## src/rtl/fir_err_monitor.sv

```systemverilog
// Error monitor for the 5-tap shift-coefficient FIR: recomputes the exact output and accumulates
// |exact - approx_y| metrics over a window of 2**WIN_LOG2 valid samples. Define FIR_ERR_MSE_EN for err_sq_sum.
module fir_err_monitor #(
   parameter int W        = 16,
   parameter int WIN_LOG2 = 8,
   parameter int ACC_W    = W + WIN_LOG2
) (
   input  logic                  clk,
   input  logic                  rst,
   input  logic [W-1:0]          x,
   input  logic [W-1:0]          approx_y,
   input  logic                  in_valid,
   input  logic                  start,
   output logic                  busy,
   output logic                  done,
   output logic [ACC_W-1:0]      err_sum,
   output logic [W-1:0]          err_max,
   output logic [WIN_LOG2:0]     err_cnt
`ifdef FIR_ERR_MSE_EN
   ,
   output logic [2*W+WIN_LOG2-1:0] err_sq_sum
`endif
);

   typedef enum logic [1:0] {IDLE, RUN, FLUSH, DONE} state_t;

   localparam logic [WIN_LOG2:0] CNT_ONE  = {{WIN_LOG2{1'b0}}, 1'b1};
   localparam logic [WIN_LOG2:0] CNT_LAST = (WIN_LOG2+1)'((2**WIN_LOG2) - 1);

   state_t              state;
   logic [W-1:0]        d1, d2, d3, d4;
   logic [W-1:0]        exact;
   logic [W-1:0]        s1_exact, s1_approx;
   logic                s1_valid;
   logic [WIN_LOG2:0]   count;
   logic signed [W:0]   diff;
   logic [W-1:0]        e;

   // The shadow delay line tracks the filter's own registers, so it never stalls.
   always_ff @(posedge clk or posedge rst) begin
      if (rst) begin
         d1 <= '0;
         d2 <= '0;
         d3 <= '0;
         d4 <= '0;
      end else begin
         d1 <= x;
         d2 <= d1;
         d3 <= d2;
         d4 <= d3;
      end
   end

   assign exact = (x >> 5) + (d1 >> 4) + (d2 >> 3) + (d3 >> 2) + (d4 >> 1);
   assign diff  = $signed({1'b0, s1_exact}) - $signed({1'b0, s1_approx});
   assign e     = diff[W] ? W'(-diff) : W'(diff);

`ifdef FIR_ERR_MSE_EN
   logic [2*W-1:0] e_sq;
   assign e_sq = {{W{1'b0}}, e} * {{W{1'b0}}, e};
`endif

   // FLUSH is left only once stage 2 has drained, so done appears two edges after the last sample.
   always_ff @(posedge clk or posedge rst) begin
      if (rst) begin
         state      <= IDLE;
         busy       <= 1'b0;
         done       <= 1'b0;
         count      <= '0;
         s1_exact   <= '0;
         s1_approx  <= '0;
         s1_valid   <= 1'b0;
         err_sum    <= '0;
         err_max    <= '0;
         err_cnt    <= '0;
`ifdef FIR_ERR_MSE_EN
         err_sq_sum <= '0;
`endif
      end else begin
         s1_exact  <= exact;
         s1_approx <= approx_y;
         s1_valid  <= 1'b0;
         if (start) begin
            state      <= RUN;
            busy       <= 1'b1;
            done       <= 1'b0;
            count      <= '0;
            err_sum    <= '0;
            err_max    <= '0;
            err_cnt    <= '0;
`ifdef FIR_ERR_MSE_EN
            err_sq_sum <= '0;
`endif
         end else begin
            if (s1_valid) begin
               err_sum <= err_sum + ACC_W'(e);
               if (e > err_max)
                  err_max <= e;
               if (e != '0)
                  err_cnt <= err_cnt + CNT_ONE;
`ifdef FIR_ERR_MSE_EN
               err_sq_sum <= err_sq_sum + (2*W+WIN_LOG2)'(e_sq);
`endif
            end
            case (state)
               IDLE: ;
               RUN: begin
                  if (in_valid) begin
                     s1_valid <= 1'b1;
                     count    <= count + CNT_ONE;
                     if (count == CNT_LAST)
                        state <= FLUSH;
                  end
               end
               FLUSH: begin
                  if (!s1_valid) begin
                     state <= DONE;
                     busy  <= 1'b0;
                     done  <= 1'b1;
                  end
               end
               DONE: ;
               default: state <= IDLE;
            endcase
         end
      end
   end

endmodule

```

## config.mk

```make
export PLATFORM = asap7
export DESIGN_NAME = fir_err_monitor
export DESIGN_NICKNAME = d
export VERILOG_FILES = /design/src/rtl/fir_err_monitor.sv
export SDC_FILE = /design/constraint.sdc
export NUM_CORES = 1
export LEC_CHECK = 0
export ABC_AREA = 1
export BUFFER_PORTS_ARGS = -buffer_cell BUFx2_ASAP7_75t_R
export CAP_MARGIN = 20
export CORE_ASPECT_RATIO = 1.4
export CORE_MARGIN = 1
export CORE_UTILIZATION = 65
export CORNER = TC
export DETAILED_ROUTE_END_ITERATION = 10
export PLACE_DENSITY = 0.87
export SETUP_SLACK_MARGIN = 30.0
export SLEW_MARGIN = 10
export SYNTH_ARGS = -nofsm -noshare
export SYNTH_HDL_FRONTEND = slang
export SYNTH_SLANG_ARGS = --single-unit
```

## constraint.sdc

```tcl
# times in ps, capacitances in fF
create_clock -name clk -period 1600 [get_ports clk]
set_input_delay 160 -clock clk [delete_from_list [all_inputs] [get_ports clk]]
set_output_delay 160 -clock clk [all_outputs]
set_load 10 [all_outputs]
```

## asap7_excerpts/config.mk

```make
# Excerpt of asap7/config.mk
# A value set with ?= is a default, which the design's own settings replace.
export DONT_USE_CELLS          = *x1p*_ASAP7* *xp*_ASAP7*
export DONT_USE_CELLS          += SDF* ICG*
export IO_PLACER_H             ?= M4
export IO_PLACER_V             ?= M5
export PLACE_DENSITY ?= 0.60
export MIN_ROUTING_LAYER       ?= M2
export MIN_CLK_ROUTING_LAYER   ?= M4
export MAX_ROUTING_LAYER       ?= M7
```

## asap7_excerpts/tech.lef

```lef
# Excerpt of asap7/lef/asap7_tech_1x_201209.lef
LAYER M2
  TYPE ROUTING ;
  DIRECTION HORIZONTAL ;
  WIDTH 0.018 ;
  PITCH 0.045 0.036 ;
END M2
LAYER M3
  TYPE ROUTING ;
  DIRECTION VERTICAL ;
  PITCH 0.036 ;
  WIDTH 0.018 ;
END M3
LAYER M4
  TYPE ROUTING ;
  DIRECTION HORIZONTAL ;
  PITCH 0.048 ;
  WIDTH 0.024 ;
END M4
LAYER M5
  TYPE ROUTING ;
  DIRECTION VERTICAL ;
  PITCH 0.048 ;
  WIDTH 0.024 ;
END M5
LAYER M6
  TYPE ROUTING ;
  DIRECTION HORIZONTAL ;
  PITCH 0.064 ;
  WIDTH 0.032 ;
END M6
LAYER M7
  TYPE ROUTING ;
  DIRECTION VERTICAL ;
  PITCH 0.064 ;
  WIDTH 0.032 ;
  TYPE ROUTING ;
  DIRECTION VERTICAL ;
END M7
# Excerpt of asap7/lef/asap7sc7p5t_28_R_1x_220121a.lef
SITE asap7sc7p5t
  CLASS CORE ;
  SIZE 0.054 BY 0.270 ;
END asap7sc7p5t
```

## asap7_excerpts/setRC.tcl

```tcl
# Excerpt of asap7/setRC.tcl
# kohm/um and fF/um, for estimates until the routed wires are extracted.
set_layer_rc -layer M2 -resistance 4.62311E-02 -capacitance 1.84542E-01
set_layer_rc -layer M3 -resistance 3.63251E-02 -capacitance 1.53955E-01
set_layer_rc -layer M4 -resistance 2.03083E-02 -capacitance 1.89434E-01
set_layer_rc -layer M5 -resistance 1.93005E-02 -capacitance 1.71593E-01
set_layer_rc -layer M6 -resistance 1.18619E-02 -capacitance 1.76146E-01
set_layer_rc -layer M7 -resistance 1.25311E-02 -capacitance 1.47030E-01
set_wire_rc -signal -resistance 3.23151E-02 -capacitance 1.73323E-01
set_wire_rc -clock -resistance 5.13971E-02 -capacitance 1.44549E-01
```

## asap7_excerpts/cells.lib

```liberty
/* Excerpt of the cell library that the flow read, with its values unchanged. Cells: for some kinds
   of gate, the type with the most instances after synthesis of the first run. Some cells of the
   worst setup path after layout of the first run are included. Delay tables are given for some arcs
   of that path, cut to the rows and columns near its slews and loads. All files have the units and
   conditions of the first. Other cells, attributes and tables are omitted. */
/* asap7/lib/NLDM/asap7sc7p5t_INVBUF_RVT_TT_nldm_220122.lib.gz */
library (asap7sc7p5t_INVBUF_RVT_TT_nldm_211120) {
  delay_model : table_lookup;
  capacitive_load_unit (1,ff);
  leakage_power_unit : "1pW";
  time_unit : "1ps";
  voltage_unit : "1V";
  input_threshold_pct_fall : 50;
  input_threshold_pct_rise : 50;
  nom_temperature : 25;
  nom_voltage : 0.7;
  output_threshold_pct_fall : 50;
  output_threshold_pct_rise : 50;
  slew_lower_threshold_pct_fall : 10;
  slew_lower_threshold_pct_rise : 10;
  slew_upper_threshold_pct_fall : 90;
  slew_upper_threshold_pct_rise : 90;
  operating_conditions (PVT_0P7V_25C) {
    process : 1;
    temperature : 25;
    voltage : 0.7;
  }
  lu_table_template (delay_template_7x7_x1) {
    variable_1 : input_net_transition;
    variable_2 : total_output_net_capacitance;
  }
  cell (BUFx3_ASAP7_75t_R) {
    area : 0.08748;
    pin (Y) {
      direction : output;
      function : "A";
      max_capacitance : 92.16;
      timing () {
        related_pin : "A";
        timing_sense : positive_unate;
        timing_type : combinational;
        cell_rise (delay_template_7x7_x1) {
          index_1 ("80, 160, 320");
          index_2 ("5.76, 11.52, 23.04");
          values ( \
            "39.5581, 47.4627, 62.842", \
            "49.3642, 57.2867, 72.6131", \
            "62.0785, 70.2437, 85.4655" \
          );
        }
      }
    }
    pin (A) {
      direction : input;
      capacitance : 0.62959;
      rise_capacitance : 0.62959;
      fall_capacitance : 0.629566;
    }
  }
  cell (INVx1_ASAP7_75t_R) {
    area : 0.04374;
    leakage_power () {
      value : 51.1588;
    }
    pin (Y) {
      direction : output;
      function : "!A";
      max_capacitance : 46.08;
    }
    pin (A) {
      direction : input;
      capacitance : 0.619928;
      rise_capacitance : 0.619928;
      fall_capacitance : 0.619647;
    }
  }
  cell (INVx3_ASAP7_75t_R) {
    area : 0.0729;
    pin (Y) {
      direction : output;
      function : "!A";
      max_capacitance : 92.16;
      timing () {
        related_pin : "A";
        timing_sense : negative_unate;
        timing_type : combinational;
        cell_rise (delay_template_7x7_x1) {
          index_1 ("40, 80, 160");
          index_2 ("11.52, 23.04");
          values ( \
            "32.3012, 47.6313", \
            "44.1466, 62.6598", \
            "60.4669, 86.3194" \
          );
        }
      }
    }
    pin (A) {
      direction : input;
      capacitance : 1.76686;
      rise_capacitance : 1.76574;
      fall_capacitance : 1.76686;
    }
  }
}
/* asap7/lib/NLDM/asap7sc7p5t_OA_RVT_TT_nldm_211120.lib.gz */
library (asap7sc7p5t_OA_RVT_TT_nldm_211120) {
  lu_table_template (delay_template_7x7_x1) {
    variable_1 : input_net_transition;
    variable_2 : total_output_net_capacitance;
  }
  cell (OAI21x1_ASAP7_75t_R) {
    area : 0.11664;
    pin (Y) {
      direction : output;
      function : "(!A1 * !A2) + (!B)";
      max_capacitance : 46.08;
      timing () {
        related_pin : "A2";
        timing_sense : negative_unate;
        timing_type : combinational;
        cell_rise (delay_template_7x7_x1) {
          index_1 ("10, 20, 40");
          index_2 ("5.76, 11.52, 23.04, 46.08");
          values ( \
            "31.3675, 53.6559, 98.1501, 187.188", \
            "34.0502, 56.3046, 100.952, 189.98", \
            "39.3948, 61.8334, 106.403, 195.057" \
          );
        }
      }
    }
    pin (A1) {
      direction : input;
      capacitance : 1.1124;
      rise_capacitance : 1.1124;
      fall_capacitance : 1.09705;
    }
    pin (A2) {
      direction : input;
      capacitance : 0.952497;
      rise_capacitance : 0.952497;
      fall_capacitance : 0.952422;
    }
    pin (B) {
      direction : input;
      capacitance : 1.25069;
      rise_capacitance : 1.24855;
      fall_capacitance : 1.25069;
    }
  }
}
/* asap7/lib/NLDM/asap7sc7p5t_SEQ_RVT_TT_nldm_220123.lib */
library (asap7sc7p5t_SEQ_RVT_TT_nldm_220123) {
  lu_table_template (delay_template_7x7) {
    variable_1 : input_net_transition;
    variable_2 : total_output_net_capacitance;
  }
  cell (DFFASRHQNx1_ASAP7_75t_R) {
    area : 0.37908;
    leakage_power () {
      value : 288.555;
    }
    pin (QN) {
      direction : output;
      function : "IQN";
      max_capacitance : 46.08;
      timing () {
        related_pin : "CLK";
        timing_sense : non_unate;
        timing_type : rising_edge;
        cell_fall (delay_template_7x7) {
          index_1 ("10, 20");
          index_2 ("1.44, 2.88, 5.76");
          values ( \
            "59.8579, 68.9454, 82.3745", \
            "63.2169, 72.3062, 85.7377" \
          );
        }
      }
    }
    pin (CLK) {
      direction : input;
      capacitance : 0.462899;
      rise_capacitance : 0.462899;
      fall_capacitance : 0.461096;
    }
    pin (D) {
      direction : input;
      capacitance : 0.561679;
      rise_capacitance : 0.561679;
      fall_capacitance : 0.558755;
    }
    pin (RESETN) {
      direction : input;
      capacitance : 0.73979;
      rise_capacitance : 0.73979;
      fall_capacitance : 0.737324;
    }
    pin (SETN) {
      direction : input;
      capacitance : 1.07945;
      rise_capacitance : 1.07724;
      fall_capacitance : 1.07945;
    }
    ff (IQN,IQNN) {
      clear : "!SETN";
      clocked_on : "CLK";
      next_state : "!D";
      preset : "!RESETN";
    }
  }
}
/* asap7/lib/NLDM/asap7sc7p5t_SIMPLE_RVT_TT_nldm_211120.lib.gz */
library (asap7sc7p5t_SIMPLE_RVT_TT_nldm_211120) {
  lu_table_template (delay_template_7x7_x1) {
    variable_1 : input_net_transition;
    variable_2 : total_output_net_capacitance;
  }
  cell (NAND2x1_ASAP7_75t_R) {
    area : 0.08748;
    leakage_power () {
      value : 91.2355;
    }
    pin (Y) {
      direction : output;
      function : "(!A) + (!B)";
      max_capacitance : 46.08;
    }
    pin (A) {
      direction : input;
      capacitance : 0.990183;
      rise_capacitance : 0.990183;
      fall_capacitance : 0.953971;
    }
    pin (B) {
      direction : input;
      capacitance : 0.990331;
      rise_capacitance : 0.988843;
      fall_capacitance : 0.990331;
    }
  }
  cell (NAND3x1_ASAP7_75t_R) {
    area : 0.16038;
    pin (Y) {
      direction : output;
      function : "(!A) + (!B) + (!C)";
      max_capacitance : 46.08;
      timing () {
        related_pin : "B";
        timing_sense : negative_unate;
        timing_type : combinational;
        cell_rise (delay_template_7x7_x1) {
          index_1 ("10, 20, 40");
          index_2 ("1.44, 2.88");
          values ( \
            "16.9927, 22.8846", \
            "20.597, 26.4551", \
            "27.4735, 33.9196" \
          );
        }
      }
    }
    pin (A) {
      direction : input;
      capacitance : 1.29358;
      rise_capacitance : 1.29249;
      fall_capacitance : 1.29358;
    }
    pin (B) {
      direction : input;
      capacitance : 1.26033;
      rise_capacitance : 1.26033;
      fall_capacitance : 1.20717;
    }
    pin (C) {
      direction : input;
      capacitance : 1.208;
      rise_capacitance : 1.208;
      fall_capacitance : 1.14982;
    }
  }
  cell (NOR2x1_ASAP7_75t_R) {
    area : 0.08748;
    pin (Y) {
      direction : output;
      function : "(!A * !B)";
      max_capacitance : 46.08;
      timing () {
        related_pin : "A";
        timing_sense : negative_unate;
        timing_type : combinational;
        cell_fall (delay_template_7x7_x1) {
          index_1 ("20, 40, 80");
          index_2 ("0.72, 1.44");
          values ( \
            "13.661, 16.4268", \
            "18.1092, 21.9899", \
            "24.4864, 29.4085" \
          );
        }
      }
    }
    pin (A) {
      direction : input;
      capacitance : 1.00136;
      rise_capacitance : 0.963743;
      fall_capacitance : 1.00136;
    }
    pin (B) {
      direction : input;
      capacitance : 1.01718;
      rise_capacitance : 1.01718;
      fall_capacitance : 1.01471;
    }
  }
}
```

# The excerpt's cells in the synthesized netlist of the first run
synth_cells_by_type:
  columns: ["lib_cell", "n", "total_area_um2"]
  rows:
  - ["INVx1", 237, 10.366]
  - ["DFFASRHQNx1", 155, 58.757]
  - ["NAND2x1", 138, 12.072]
  - ["NOR2x1", 103, 9.010]
  - ["OAI21x1", 77, 8.981]
  - ["NAND3x1", 7, 1.123]
  - ["INVx3", 2, 0.146]
  - ["BUFx3", 1, 0.087]
  - ["other types (32)", 463, 60.288]
  - ["total", 1183, 160.832]

# Cell delays on the worst setup path of the routed design of the first run
# Loads are pin plus wire capacitance. Wire resistance can move a delay away from a plain table lookup.
layout_launch:
  kind: "register to register"
  launch_clock_arrival_ps: 87.4
layout_path_arcs:
  columns: ["lib_cell", "arc", "edge_in_out", "wire_delay_in_ps", "input_transition_ps", "output_load_fF", "cell_delay_ps", "out_arrival_ps"]
  rows:
  - ["DFFASRHQNx1", "CLK->QN", "rise->fall", 0.0, 16.9, 4.68, 79.1, 166.6]
  - ["INVx2", "A->Y", "fall->rise", 0.9, 53.2, 2.16, 19.5, 186.9]
  - ["NAND2x1", "B->Y", "rise->fall", 0.1, 22.7, 2.36, 16.6, 203.6]
  - ["NAND2x2", "B->Y", "fall->rise", 0.3, 22.9, 5.31, 22.6, 226.6]
  - ["NOR2x2", "B->Y", "rise->fall", 0.6, 31.8, 3.35, 18.6, 245.9]
  - ["NAND2x1", "B->Y", "fall->rise", 0.2, 20.0, 2.55, 21.2, 267.2]
  - ["NOR2x1", "A->Y", "rise->fall", 0.3, 29.5, 1.12, 17.6, 285.1]
  - ["NOR2x1", "A->Y", "fall->rise", 0.1, 17.7, 3.99, 25.8, 311.0]
  - ["NAND2x2", "A->Y", "rise->fall", 0.8, 40.4, 13.31, 32.0, 343.8]
  - ["INVx3", "A->Y", "fall->rise", 0.8, 50.2, 17.05, 40.8, 385.4]
  - ["OAI21x1", "B->Y", "rise->fall", 4.6, 64.7, 7.28, 45.4, 435.4]
  - ["NAND2x1", "B->Y", "fall->rise", 1.0, 60.8, 2.11, 30.8, 467.1]
  - ["NAND2x1", "B->Y", "rise->fall", 0.1, 34.7, 2.39, 19.6, 486.9]
  - ["AOI21x1", "A2->Y", "fall->rise", 0.3, 24.2, 1.89, 19.8, 507.0]
  - ["INVx1", "A->Y", "rise->fall", 0.1, 28.1, 1.27, 14.3, 521.3]
  - ["OAI21x1", "B->Y", "fall->rise", 0.0, 15.4, 2.17, 12.5, 533.8]
  - ["NOR2x2", "B->Y", "rise->fall", 0.2, 36.0, 2.51, 17.6, 551.6]
  - ["NAND3x1", "B->Y", "fall->rise", 0.3, 18.3, 2.30, 23.4, 575.4]
  - ["NOR2x1", "B->Y", "rise->fall", 0.2, 33.0, 1.87, 19.6, 595.2]
  - ["OAI21x1", "A2->Y", "fall->rise", 0.2, 21.6, 11.64, 56.2, 651.6]
  - ["BUFx3", "A->Y", "rise->rise", 0.3, 110.9, 22.62, 63.0, 714.9]
  - ["NAND2x1", "B->Y", "rise->fall", 7.2, 79.7, 1.19, 19.4, 741.5]
  - ["AOI21x1", "A1->Y", "fall->rise", 0.1, 24.2, 0.76, 14.0, 755.6]
layout_capture:
  arrival_time_ps: 755.7
  required_time_ps: 1660.2
  slack_ps: 904.5

==> flow_summary_export.csv, run 1 <==
group,metric,value,unit
place,dp_hpwl,2140,µm
place,buffer_ports.inserted,85,
yosys,yosys_most_used_dff,"DFFASRHQNx1_ASAP7_75t_R",
final_layout,finalCoreUtilization,0.753,
critical_path,critical_path_peak_fanout,14,
timing,report.final.slew_viol_count,0,
detailed_routing,drtAntennaViolNets,0,
power_and_ir_drop,static-leakage-power,116,nW
timing,max_clock_freq,1440,MHz
yosys,post_synth_instance_area,161,µm²
cts,worstSkewPairLatency,88,ps
timing,setup_tns,0,ps
power_and_ir_drop,cellPowerDensity,4750,nW/µm²
detailed_routing,routedWlPerCell,1.65,µm
critical_path,worstSetupEndpointType,"flop",
yosys,yosys_reg_bits,155,
cts,cts_setup_buffers,0,
floorplanning,design.core.area,243,µm²
global_route,grt_m3_use,0.266,
critical_path,crit_path_frequent_cell,"NAND2x1_ASAP7_75t_R",
detailed_routing,m2_length,728,µm
critical_path,timing.critical_path.slowest_cell_delay,79,ps
critical_path,cp_cell_sequence,"INVx2 -> NAND2x1 -> NAND2x2 -> NOR2x2 -> NAND2x1 -> NOR2x1 -> NOR2x1 -> NAND2x2 -> INVx3 -> OAI21x1 -> NAND2x1 -> NAND2x1 -> AOI21x1 -> INVx1 -> OAI21x1 -> NOR2x2 -> NAND3x1 -> NOR2x1 -> OAI21x1 -> BUFx3 -> NAND2x1 -> AOI21x1",
place,post-place-cells,1546,
cts,cts_root_buffer,"BUFx4_ASAP7_75t_R",
cts,clock_tree.htree_level_count,4,
final_layout,antenna_cells,0,
global_route,track_usage,0.107,
cts,cts_max_path_buffers,2,
run,drv.max_cap_violation_count,0,
detailed_routing,wl_m3,1600,µm
yosys,async_reset_ff_frac,1.00,
global_route,top_usage_layer,"M3",
global_route,number_of_global_route_vias_before_repair,10100,
final_layout,number_of_non_filler_instances_in_the_completed_layout,1578,
worst_hold_path,min_path_type,"reg2reg",
detailed_routing,detailedRoute.firstPassIterationCount,4,
floorplanning,placementRows,68,
detailed_routing,detail_route.iter0.violations,140,
cts,cts.clk_slew.worst_paths,17,ps
critical_path,setup.reg_to_reg.worst_slack,905,ps
detailed_routing,route.detailed.vias_per_inst,6.31,
timing,fin_worst_skew,7.84,ps
yosys,syn_avg_cell_area,0.136,µm²
final_layout,num-nets-final,1506,
floorplanning,fp.dieH,20.6,µm
critical_path,data_arrival_time_of_the_worst_path,756,ps
run_status,status,"finished, final reports clean",
critical_path,critPathSlowestCell,"DFFASRHQNx1_ASAP7_75t_R",
timing,period_minus_slack,695,ps
cts,cts_hold_repair.buffers,0,
critical_path,critPathRequiredTime,1660,ps
timing,timing.final.setup_violations,0,
floorplanning,die_w,15.3,µm
global_route,grt_start_max_net_pins,100,
floorplanning,floorplan.initialDensity,0.662,
detailed_routing,dr_wl_m4,221,µm
cts,cts_inserted_buffers,17,
timing,worst_slew_margin_rel,0.123,
detailed_routing,detail_route.drc_violations,0,
global_route,remaining_global_route_overflow,0,
critical_path,timing.critical_path.buf_inv,4,
power_and_ir_drop,max-vdd-ir-drop,1.97,mV
floorplanning,io_pins,87,
critical_path,worstSetupStartpointType,"flop",
timing,max_slew.worst_pin.slew,281,ps
yosys,yosysSeqAreaShare,0.365,
final_layout,synth_to_layout_area_growth,13.7,%
cts,cts_num_sinks,155,
place,place_area,177,µm²
timing,finalHoldViolations,0,
global_route,grt_first_pass_wirelength,4420,µm
detailed_routing,vias,9959,
cts,ctsResizeCount,0,
final_layout,final_layout_size_suffix_gt1_frac,0.225,
global_route,grtUsagem4,0.0278,
floorplanning,floorplan.die_area,315,µm²
global_route,m2_usage,0.197,
timing,fin_crit_sh,0.435,
critical_path,path_delay_family,"simple AND/OR/NAND/NOR gates",
timing,unrepaired_setup_endpoints_after_global_routing,"no",
yosys,count_of_mapped_cells_out_of_synthesis,1183,
yosys,synth.yosys.warnings,1,
place,globalplace.congestion,0.570,
detailed_routing,drt-total-wl,2600,µm
final_layout,finish.instance_area,183,µm²
yosys,yosysUniqueCellTypes,40,
critical_path,critical_path_class,"reg2reg",
cts,clock_tree_from_tritoncts,"built",
synth_stat cells, drive strengths merged, types with 3 or more instances:
| cell | n | share of area |
|---|---|---|
| AOI22 | 4 | 0.0036 |
| OA21 | 15 | 0.0095 |
| AO32 | 10 | 0.0073 |
| MAJ | 7 | 0.0057 |
| AND2 | 26 | 0.014 |
| OAI22 | 4 | 0.0036 |
| NOR2 | 113 | 0.065 |
| NOR3 | 7 | 0.0070 |
| OR2 | 7 | 0.0038 |
| AOI21 | 84 | 0.061 |
| NAND3 | 15 | 0.021 |
| FA | 41 | 0.052 |
| OAI21 | 77 | 0.056 |
| OR4 | 3 | 0.0019 |
| NAND2 | 159 | 0.094 |
| XNOR2 | 19 | 0.019 |
| OR3 | 9 | 0.0049 |
| AND4 | 3 | 0.0019 |
| XOR2 | 72 | 0.072 |
| BUF | 16 | 0.011 |
| AO21 | 39 | 0.021 |
| AND3 | 28 | 0.015 |
| DFFASRHQN | 155 | 0.37 |
| INV | 254 | 0.071 |
| AO22 | 9 | 0.0073 |
kinds of logic after synthesis:
group | after synthesis | share of synthesized area
other | 1 | 0.000272
xor gates and xnor gates | 91 | 0.0909
buffers and inverters | 270 | 0.0814
and+or+nand+nor | 372 | 0.231
DFF | 155 | 0.365
adders and majority gates | 48 | 0.0577
AOI/OAI and AO/OA | 246 | 0.173
per-layer routing:
metal / vias to the layer above / share of wire
M5: 0 / 0.017
M3: 450 / 0.62
M4: 53 / 0.085
M7: - / 0
M2: 5551 / 0.28
M1: 3905 / -
M6: 0 / 0
final cells by class:
class	instances	area, µm²
sequential	155	58.8
fill	1198	60.0
clock inverter	13	2.54
multi-input combinational	757	88.9
timing repair buffer	89	6.66
tie	155	6.78
tap	136	3.97
inverter	254	11.4
clock buffer	19	3.78
cell usage in the layout (no fill, tap or decap), types with 2 or more instances in the layout:
cell type / count
AND2x2_ASAP7_75t_R: 26
AND3x1_ASAP7_75t_R: 28
AND4x1_ASAP7_75t_R: 3
AO21x1_ASAP7_75t_R: 39
AO22x1_ASAP7_75t_R: 9
AO32x1_ASAP7_75t_R: 10
AOI211x1_ASAP7_75t_R: 2
AOI21x1_ASAP7_75t_R: 84
AOI22x1_ASAP7_75t_R: 4
BUFx10_ASAP7_75t_R: 19
BUFx2_ASAP7_75t_R: 85
BUFx3_ASAP7_75t_R: 3
CKINVDCx5p33_ASAP7_75t_R: 3
CKINVDCx6p67_ASAP7_75t_R: 2
DFFASRHQNx1_ASAP7_75t_R: 155
FAx1_ASAP7_75t_R: 41
INVx1_ASAP7_75t_R: 235
INVx2_ASAP7_75t_R: 16
INVx3_ASAP7_75t_R: 2
INVx4_ASAP7_75t_R: 3
INVx5_ASAP7_75t_R: 2
INVx6_ASAP7_75t_R: 3
MAJx2_ASAP7_75t_R: 7
NAND2x1_ASAP7_75t_R: 138
NAND2x2_ASAP7_75t_R: 21
NAND3x1_ASAP7_75t_R: 7
NAND3x2_ASAP7_75t_R: 8
NOR2x1_ASAP7_75t_R: 103
NOR2x2_ASAP7_75t_R: 10
NOR3x1_ASAP7_75t_R: 7
OA21x2_ASAP7_75t_R: 15
OAI21x1_ASAP7_75t_R: 77
OAI22x1_ASAP7_75t_R: 4
OR2x2_ASAP7_75t_R: 7
OR3x1_ASAP7_75t_R: 9
OR4x1_ASAP7_75t_R: 3
OR5x1_ASAP7_75t_R: 2
TIEHIx1_ASAP7_75t_R: 155
XNOR2x2_ASAP7_75t_R: 18
XOR2x2_ASAP7_75t_R: 71
power by group:
group	internal [mW]	total (mW)	leakage, nW	switching (mW)
sequential	0.111	0.126	25.9	0.0149
combinational	0.245	0.635	82.8	0.390
clock	0.0546	0.107	7.55	0.0521
registers in the layout, summed over array words and instances, names as in the netlist:
signal,count
d2,15
done,1
s1_exact,16
busy,1
d3,15
d1,15
s1_approx,16
d4,15
count,9
s1_valid,1
state,2
err_cnt,9
err_sum,24
err_max,16
through the flow:
| stage | power (mW) | hold slack [ps] | setup slack, ps |
|---|---|---|---|
| floorplan | 0.711 | 46.6 | 895 |
| global placement | 0.752 | 46.9 | 843 |
| detailed placement | 0.762 | 47.7 | 838 |
| CTS | 0.871 | 43.4 | 905 |
| global route | 0.902 | 45.0 | 872 |
| finish | 0.868 | 42.3 | 905 |
worst reg2reg max path: stages, from the launching register on:
cell and delay [ps]:
DFFASRHQNx1_ASAP7_75t_R 79, INVx2_ASAP7_75t_R 20, NAND2x1_ASAP7_75t_R 17, NAND2x2_ASAP7_75t_R 23
NOR2x2_ASAP7_75t_R 19, NAND2x1_ASAP7_75t_R 21, NOR2x1_ASAP7_75t_R 18, NOR2x1_ASAP7_75t_R 26
NAND2x2_ASAP7_75t_R 33, INVx3_ASAP7_75t_R 42, OAI21x1_ASAP7_75t_R 50, NAND2x1_ASAP7_75t_R 32
NAND2x1_ASAP7_75t_R 20, AOI21x1_ASAP7_75t_R 20, INVx1_ASAP7_75t_R 14, OAI21x1_ASAP7_75t_R 13
NOR2x2_ASAP7_75t_R 18, NAND3x1_ASAP7_75t_R 24, NOR2x1_ASAP7_75t_R 20, OAI21x1_ASAP7_75t_R 56
BUFx3_ASAP7_75t_R 63, NAND2x1_ASAP7_75t_R 27, AOI21x1_ASAP7_75t_R 14
worst paths after layout:
path | from | to | cells past startpoint
max | s1_approx[12]$_DFF_PP0_ | err_max[2]$_DFFE_PP0P_ | 22
max reg2reg | s1_approx[12]$_DFF_PP0_ | err_max[2]$_DFFE_PP0P_ | 22
min reg2reg | d3[1]$_DFF_PP0_ | d4[1]$_DFF_PP0_ | 1
min | d3[1]$_DFF_PP0_ | d4[1]$_DFF_PP0_ | 1
min in group asynchronous | rst | s1_approx[1]$_DFF_PP0_ | 2
max in group asynchronous | rst | err_sum[16]$_DFFE_PP0P_ | 3
(Power assumes the default switching activity.)
==> run 2, diff against run 1 <==
Settings changed: CORE_UTILIZATION 65 to 56, PLACE_DENSITY 0.87 to 0.8.
Clock period 1600 ps to 565 ps, I/O delays scaled along.
==> run 2 against run 1 <==
Net effect: the flow now finishes with violations (setup timing); clock skew shrank 0.46 ps; fmax grew 6.2%; cell count grew 13%; register-to-register slack lost 990 ps; global-route usage shrank 0.26 points; clock power grew to 2.7 times the previous value; sequential share of layout area shrank 3.2 points; critical path depth is the same; non-clock buffer count grew 203; sequential power grew to 2.8 times the previous value; utilization shrank 2.9 points; first-iteration DRC count grew 26%; critical path type unchanged; critical endpoint is now s1_exact[15]$_DFF_PP0_; highest routed layer unchanged.
==> flow_summary_export.csv, run 2 (synthesized netlist as in run 1, its figures left out) <==
group,metric,value,unit
run_status,status,"finished with violations",
run_status,violations,"setup timing",
floorplanning,die_w,16.3,µm
floorplanning,placementRows,73,
detailed_routing,detail_route.iter0.violations,177,
timing,hold-worst-slack,5.46,ps
final_layout,final_layout_size_suffix_gt1_frac,0.343,
place,buffer_ports.inserted,85,
detailed_routing,vias,11000,
global_route,remaining_global_route_overflow,0,
final_layout,largest_register_ffs,24,
place,globalplace.congestion,0.580,
power_and_ir_drop,max-vdd-ir-drop,5.70,mV
final_layout,antenna_cells,0,
timing,unrepaired_setup_endpoints_after_global_routing,"yes",
critical_path,critPathRequiredTime,642,ps
cts,cts_max_path_buffers,2,
timing,finalHoldViolations,0,
timing,timing.final.setup_violations,34,
cts,clock_tree_from_tritoncts,"built",
place,dp_worst_setup_slack,-75.5,ps
power_and_ir_drop,power.switching_fraction,0.488,
timing,worst_slew_margin_rel,0.353,
detailed_routing,drtAntennaViolNets,0,
cts,cts.clk_slew.worst_paths,19,ps
timing,fin_crit_sh,1.16,
global_route,grt_first_pass_wirelength,4930,µm
power_and_ir_drop,p_int,1.51,mW
critical_path,data_arrival_time_of_the_worst_path,732,ps
power_and_ir_drop,total_power_after_layout,2.95,mW
critical_path,setup.reg_to_reg.worst_slack,-90,ps
final_layout,top_register,"err_sum",
final_layout,layout_common_cells,"INVx1_ASAP7_75t_R, DFFASRHQNx1_ASAP7_75t_R, TIEHIx1_ASAP7_75t_R",
power_and_ir_drop,cellPowerDensity,14500,nW/µm²
cts,cts_inserted_buffers,17,
floorplanning,design.core.area,281,µm²
cts,clock_tree.htree_level_count,4,
floorplanning,io_pins,87,
cts,worstSkewPairLatency,87,ps
global_route,track_usage,0.104,
place,place_area,187,µm²
timing,max_slew.worst_pin.slew,207,ps
global_route,grt_start_max_net_pins,96,
power_and_ir_drop,static-leakage-power,143,nW
critical_path,critical_path_peak_fanout,2,
timing,report.final.slew_viol_count,0,
floorplanning,floorplan.die_area,360,µm²
final_layout,number_of_non_filler_instances_in_the_completed_layout,1791,
floorplanning,fp.dieH,22.1,µm
place,post-place-cells,1660,
detailed_routing,detailedRoute.firstPassIterationCount,4,
cts,cts_root_buffer,"BUFx4_ASAP7_75t_R",
final_layout,filler_cell_count,1327,
cts,cts_num_sinks,155,
global_route,number_of_global_route_vias_before_repair,10900,
power_and_ir_drop,total_switching_power,1.44,mW
critical_path,worstSetupEndpointType,"flop",
run,drv.max_cap_violation_count,0,
critical_path,critical_path_class,"reg2reg",
timing,max_clock_freq,1530,MHz
timing,period_minus_slack,655,ps
final_layout,finish.instance_area,203,µm²
floorplanning,floorplan.initialDensity,0.572,
final_layout,synth_to_layout_area_growth,26.4,%
power_and_ir_drop,pwr-share-clk,0.100,
place,dp_hpwl,2260,µm
detailed_routing,route.detailed.vias_per_inst,6.13,
final_layout,num-nets-final,1709,
timing,fin_worst_skew,7.38,ps
critical_path,worstSetupStartpointType,"flop",
timing,final.setup.worst_slack,-90.1,ps
power_and_ir_drop,comb_power_share,0.780,
detailed_routing,routedWlPerCell,1.66,µm
detailed_routing,drt-total-wl,2970,µm
worst_hold_path,min_path_type,"in2reg",
final_layout,final_common_cell,"INVx1_ASAP7_75t_R",
detailed_routing,detail_route.drc_violations,0,
power_and_ir_drop,share_seq_of_total_power,0.120,
[run 2: changes by cell type in the layout (fill, tap and decap cells not counted), sizes merged]
cell | previous run | this run
BUF | 108 | 312
CKINVDC | 5 | 4
[run 2: final cells by class]
class	instances	area (µm²)	area share
clock buffers	20	3.82	0.0188
flip-flops and latches	155	58.8	0.289
well taps	146	4.26	0.0209
multi-input cells	757	91.2	0.449
clock inverters	12	2.10	0.0103
repair buffers	292	24.8	0.122
inverters	254	11.5	0.0568
tie cells	155	6.78	0.0334
[run 2: path summary, 6_finish.rpt]
check | startpoint | end | cells after the start
setup reg to reg | d1[5]$_DFF_PP0_ | s1_exact[15]$_DFF_PP0_ | 22
min in group asynchronous | rst | d4[2]$_DFF_PP0_ | 3
max in group asynchronous | rst | err_sum[11]$_DFFE_PP0P_ | 4
hold reg to reg | d2[1]$_DFF_PP0_ | d3[1]$_DFF_PP0_ | 1
hold / removal | approx_y[0] | s1_approx[0]$_DFF_PP0_ | 3
setup / recovery | d1[5]$_DFF_PP0_ | s1_exact[15]$_DFF_PP0_ | 22
[run 2: repair_timing]
action,in CTS,in global routing
setup buffers,12,17
setup endpoints to repair,45,49
hold buffers,63,5
gates resized for setup,23,25
pin swaps,37,54
gates cloned,1,1
endpoints found under the hold margin,51,5
[run 2: power by group through the flow]
| stage | Combinational, mW | Sequential, mW | Clock, mW |
|---|---|---|---|
| floorplan | 1.69 | 0.360 | 0 |
| global placement | 2.09 | 0.360 | 0 |
| detailed placement | 2.11 | 0.361 | 0 |
| CTS | 2.21 | 0.355 | 0.296 |
| global route | 2.39 | 0.358 | 0.308 |
| finish | 2.30 | 0.355 | 0.294 |
[run 2: worst max-delay path, cell delays in order, from the launching register on]
cell	delay, ps
DFFASRHQNx1_ASAP7_75t_R	61
INVx2_ASAP7_75t_R	15
FAx1_ASAP7_75t_R	43
INVx1_ASAP7_75t_R	21
FAx1_ASAP7_75t_R	45
INVx1_ASAP7_75t_R	20
FAx1_ASAP7_75t_R	63
NOR2x1_ASAP7_75t_R	27
FAx1_ASAP7_75t_R	28
INVx1_ASAP7_75t_R	20
FAx1_ASAP7_75t_R	37
AOI21x1_ASAP7_75t_R	16
OA21x2_ASAP7_75t_R	32
FAx1_ASAP7_75t_R	27
INVx1_ASAP7_75t_R	13
AND3x1_ASAP7_75t_R	20
AOI211x1_ASAP7_75t_R	21
NOR2x1_ASAP7_75t_R	14
OA22x2_ASAP7_75t_R	28
AOI211x1_ASAP7_75t_R	18
NOR2x1_ASAP7_75t_R	17
MAJx2_ASAP7_75t_R	29
AO221x1_ASAP7_75t_R	28
[run 2: per-stage QoR]
| stage | utilization | TNS, ps |
|---|---|---|
| after CTS | 0.712 | -574 |
| after global placement | 0.666 | -255 |
| final | 0.723 | -757 |
| after floorplan | - | -642 |
| after detailed placement | 0.666 | -383 |
| after global routing | 0.723 | -1571 |
[run 2: per-layer routing]
| layer | global-route usage | wire length [µm] | share of wire | vias up |
|---|---|---|---|---|
| M7 | 0 | 0 | 0 | - |
| M6 | 0 | 0 | 0 | 0 |
| M5 | 0.0189 | 64 | 0.022 | 0 |
| M4 | 0.0212 | 204 | 0.069 | 55 |
| M3 | 0.266 | 1860 | 0.63 | 486 |
| M2 | 0.191 | 844 | 0.28 | 6135 |
| M1 | - | - | - | 4308 |
==> run 3, diff against run 2 <==
Settings changed: SETUP_SLACK_MARGIN 30.0 to not set.
==> run 3 against run 2 <==
Net effect: the flow still finishes with violations (setup timing); routed wire length rose by 3.1%; critical path type unchanged; combinational power barely moved; clock power rose by 2%; global-route usage barely moved; worst setup slack improved by 12 ps; first-iteration DRC count fell by 12%; hold slack improved by 1.2 ps; clock-buffer cell count fell by 3; largest power group unchanged; flip-flop and latch count did not move; via count rose by 0.99%; utilization rose by 0.46 points; design area rose by 0.64%.
==> flow_summary_export.csv, run 3 (synthesized netlist as in run 1, its figures left out) <==
group,metric,value,unit
critical_path,critPathSlowestCell,"DFFASRHQNx1_ASAP7_75t_R",
power_and_ir_drop,comb_power_share,0.778,
global_route,number_of_global_route_vias_before_repair,10900,
place,buffer_ports.inserted,85,
timing,hold-worst-slack,6.66,ps
final_layout,finish.instance_area,205,µm²
final_layout,num-nets-final,1724,
place,place_area,186,µm²
run,drv.max_cap_violation_count,0,
floorplanning,design.core.area,281,µm²
power_and_ir_drop,max-vdd-ir-drop,6.27,mV
detailed_routing,drt-total-wl,3060,µm
floorplanning,die_w,16.3,µm
worst_hold_path,whs_path_depth,3,
floorplanning,fp.dieH,22.1,µm
cts,clock_tree_from_tritoncts,"built",
final_layout,filler_cell_count,1358,
power_and_ir_drop,cellPowerDensity,14400,nW/µm²
final_layout,final_common_cell,"INVx1_ASAP7_75t_R",
power_and_ir_drop,pwr-share-clk,0.102,
place,dp_hpwl,2270,µm
detailed_routing,routedWlPerCell,1.69,µm
timing,final.setup.worst_slack,-77.9,ps
final_layout,top_register,"err_sum",
critical_path,path_delay_family,"adder cells",
final_layout,seq_area,58.8,µm²
timing,timing.final.setup_violations,29,
cts,cts_root_buffer,"BUFx4_ASAP7_75t_R",
cts,cts_max_path_buffers,2,
cts,cts_num_sinks,155,
power_and_ir_drop,static-leakage-power,144,nW
timing,max_slew.worst_pin.slew,249,ps
detailed_routing,drtAntennaViolNets,0,
global_route,grt_first_pass_wirelength,4900,µm
cts,cts.clk_slew.worst_paths,20,ps
power_and_ir_drop,p_int,1.49,mW
critical_path,critPathRequiredTime,644,ps
final_layout,number_of_non_filler_instances_in_the_completed_layout,1806,
place,globalplace.congestion,0.575,
timing,worst_slew_margin_rel,0.221,
global_route,remaining_global_route_overflow,0,
timing,unrepaired_setup_endpoints_after_global_routing,"yes",
final_layout,layout_common_cells,"INVx1_ASAP7_75t_R, BUFx2_ASAP7_75t_R, DFFASRHQNx1_ASAP7_75t_R, TIEHIx1_ASAP7_75t_R, NAND2x1_ASAP7_75t_R",
final_layout,synth_to_layout_area_growth,27.2,%
final_layout,multi_input_area,91.0,µm²
timing,setup_tns,-577,ps
place,post-place-cells,1651,
floorplanning,floorplan.initialDensity,0.572,
power_and_ir_drop,total_switching_power,1.45,mW
critical_path,worstSetupStartpointType,"flop",
floorplanning,floorplan.die_area,360,µm²
cts,clock_tree.htree_level_count,4,
detailed_routing,detail_route.iter0.violations,155,
critical_path,timing.critical_path.buf_inv,6,
final_layout,largest_register_ffs,24,
global_route,track_usage,0.105,
floorplanning,placementRows,73,
run_status,violations,"setup timing",
detailed_routing,vias,11100,
power_and_ir_drop,share_seq_of_total_power,0.121,
cts,cts_inserted_buffers,17,
detailed_routing,route.detailed.vias_per_inst,6.14,
final_layout,antenna_cells,0,
worst_hold_path,min_path_type,"in2reg",
detailed_routing,detailedRoute.firstPassIterationCount,4,
timing,period_minus_slack,643,ps
critical_path,worstRegToRegCells,23,
critical_path,critical_path_depth,23,
critical_path,critical_path_peak_fanout,2,
timing,report.final.slew_viol_count,0,
cts,worstSkewPairLatency,89,ps
floorplanning,io_pins,87,
final_layout,final_layout_size_suffix_gt1_frac,0.348,
timing,fin_worst_skew,7.44,ps
timing,finalHoldViolations,0,
critical_path,worstSetupEndpointType,"flop",
critical_path,cp_cell_sequence,"INVx2 -> FAx1 -> INVx1 -> FAx1 -> INVx1 -> FAx1 -> BUFx3 -> NOR2x2 -> FAx1 -> INVx1 -> FAx1 -> AOI21x1 -> OA21x2 -> FAx1 -> INVx1 -> AND3x1 -> AOI211x1 -> NOR2x1 -> OA22x2 -> AOI211x1 -> NOR2x1 -> MAJx2 -> AO221x1",
critical_path,data_arrival_time_of_the_worst_path,721,ps
timing,fin_crit_sh,1.14,
global_route,grt_start_max_net_pins,97,
power_and_ir_drop,power.switching_fraction,0.493,
critical_path,critical_path_class,"reg2reg",
detailed_routing,detail_route.drc_violations,0,
run_status,status,"finished with violations",
critical_path,timing.critical_path.slowest_cell_delay,63,ps
timing,max_clock_freq,1560,MHz
critical_path,crit_path_frequent_cell,"FAx1_ASAP7_75t_R",
==> run 3: what timing repair did <==
item,in CTS,in global routing
gates cloned,1,0
endpoints found under the hold margin,32,9
hold buffers,74,9
setup buffers,26,15
pin swaps,54,49
resized for setup,24,20
setup endpoints to repair,32,46
==> run 3: metrics by stage <==
stage / setup slack [ps] / util / total power [mW]
floorplan: -54.7 / - / 2.03
global placement: -61.5 / 0.662 / 2.39
detailed placement: -79.0 / 0.662 / 2.42
CTS: -87.4 / 0.718 / 2.85
global route: -110 / 0.728 / 3.05
finish: -77.9 / 0.728 / 2.94
==> run 3: worst min-delay path: cells and delay by family <==
family,cells,cell delay [ps]
buffers and inverters,3,55
==> run 3: metal layers <==
metal,GRT usage,vias to the layer above,routed length [µm]
M1,-,4337,-
M2,0.190,6180,889
M3,0.263,509,1900
M4,0.0207,67,200
M5,0.0268,0,73
M6,0,0,0
M7,0,-,0
==> run 3: area by class of cell <==
type                       count  share of cell area
clock buffer                  17              0.0165
clock inverter                15              0.0146
inverter                     254              0.0565
multi-input combinational    757               0.445
sequential                   155               0.287
tap                          146              0.0208
tie                          155              0.0331
timing repair buffer         307               0.127
==> run 3: final timing paths <==
kind | startpoint | to | slack (ps)
min reg2reg | d3[1]$_DFF_PP0_ | d4[1]$_DFF_PP0_ | 45
min in group asynchronous | rst | s1_approx[0]$_DFF_PP0_ | 11
max | d2[4]$_DFF_PP0_ | s1_exact[15]$_DFF_PP0_ | -78
min | x[5] | d1[5]$_DFF_PP0_ | 7
max in group asynchronous | rst | d4[15]$_DFF_PP0_ | 411
max reg2reg | d2[4]$_DFF_PP0_ | s1_exact[15]$_DFF_PP0_ | -78
==> run 3: power by group through the flow <==
stage	Sequential, mW	Clock [mW]	Combinational (mW)
after floorplan	0.360	0	1.67
after global placement	0.360	0	2.03
after detailed placement	0.361	0	2.06
after CTS	0.355	0.301	2.20
after global routing	0.357	0.313	2.38
final	0.354	0.299	2.29
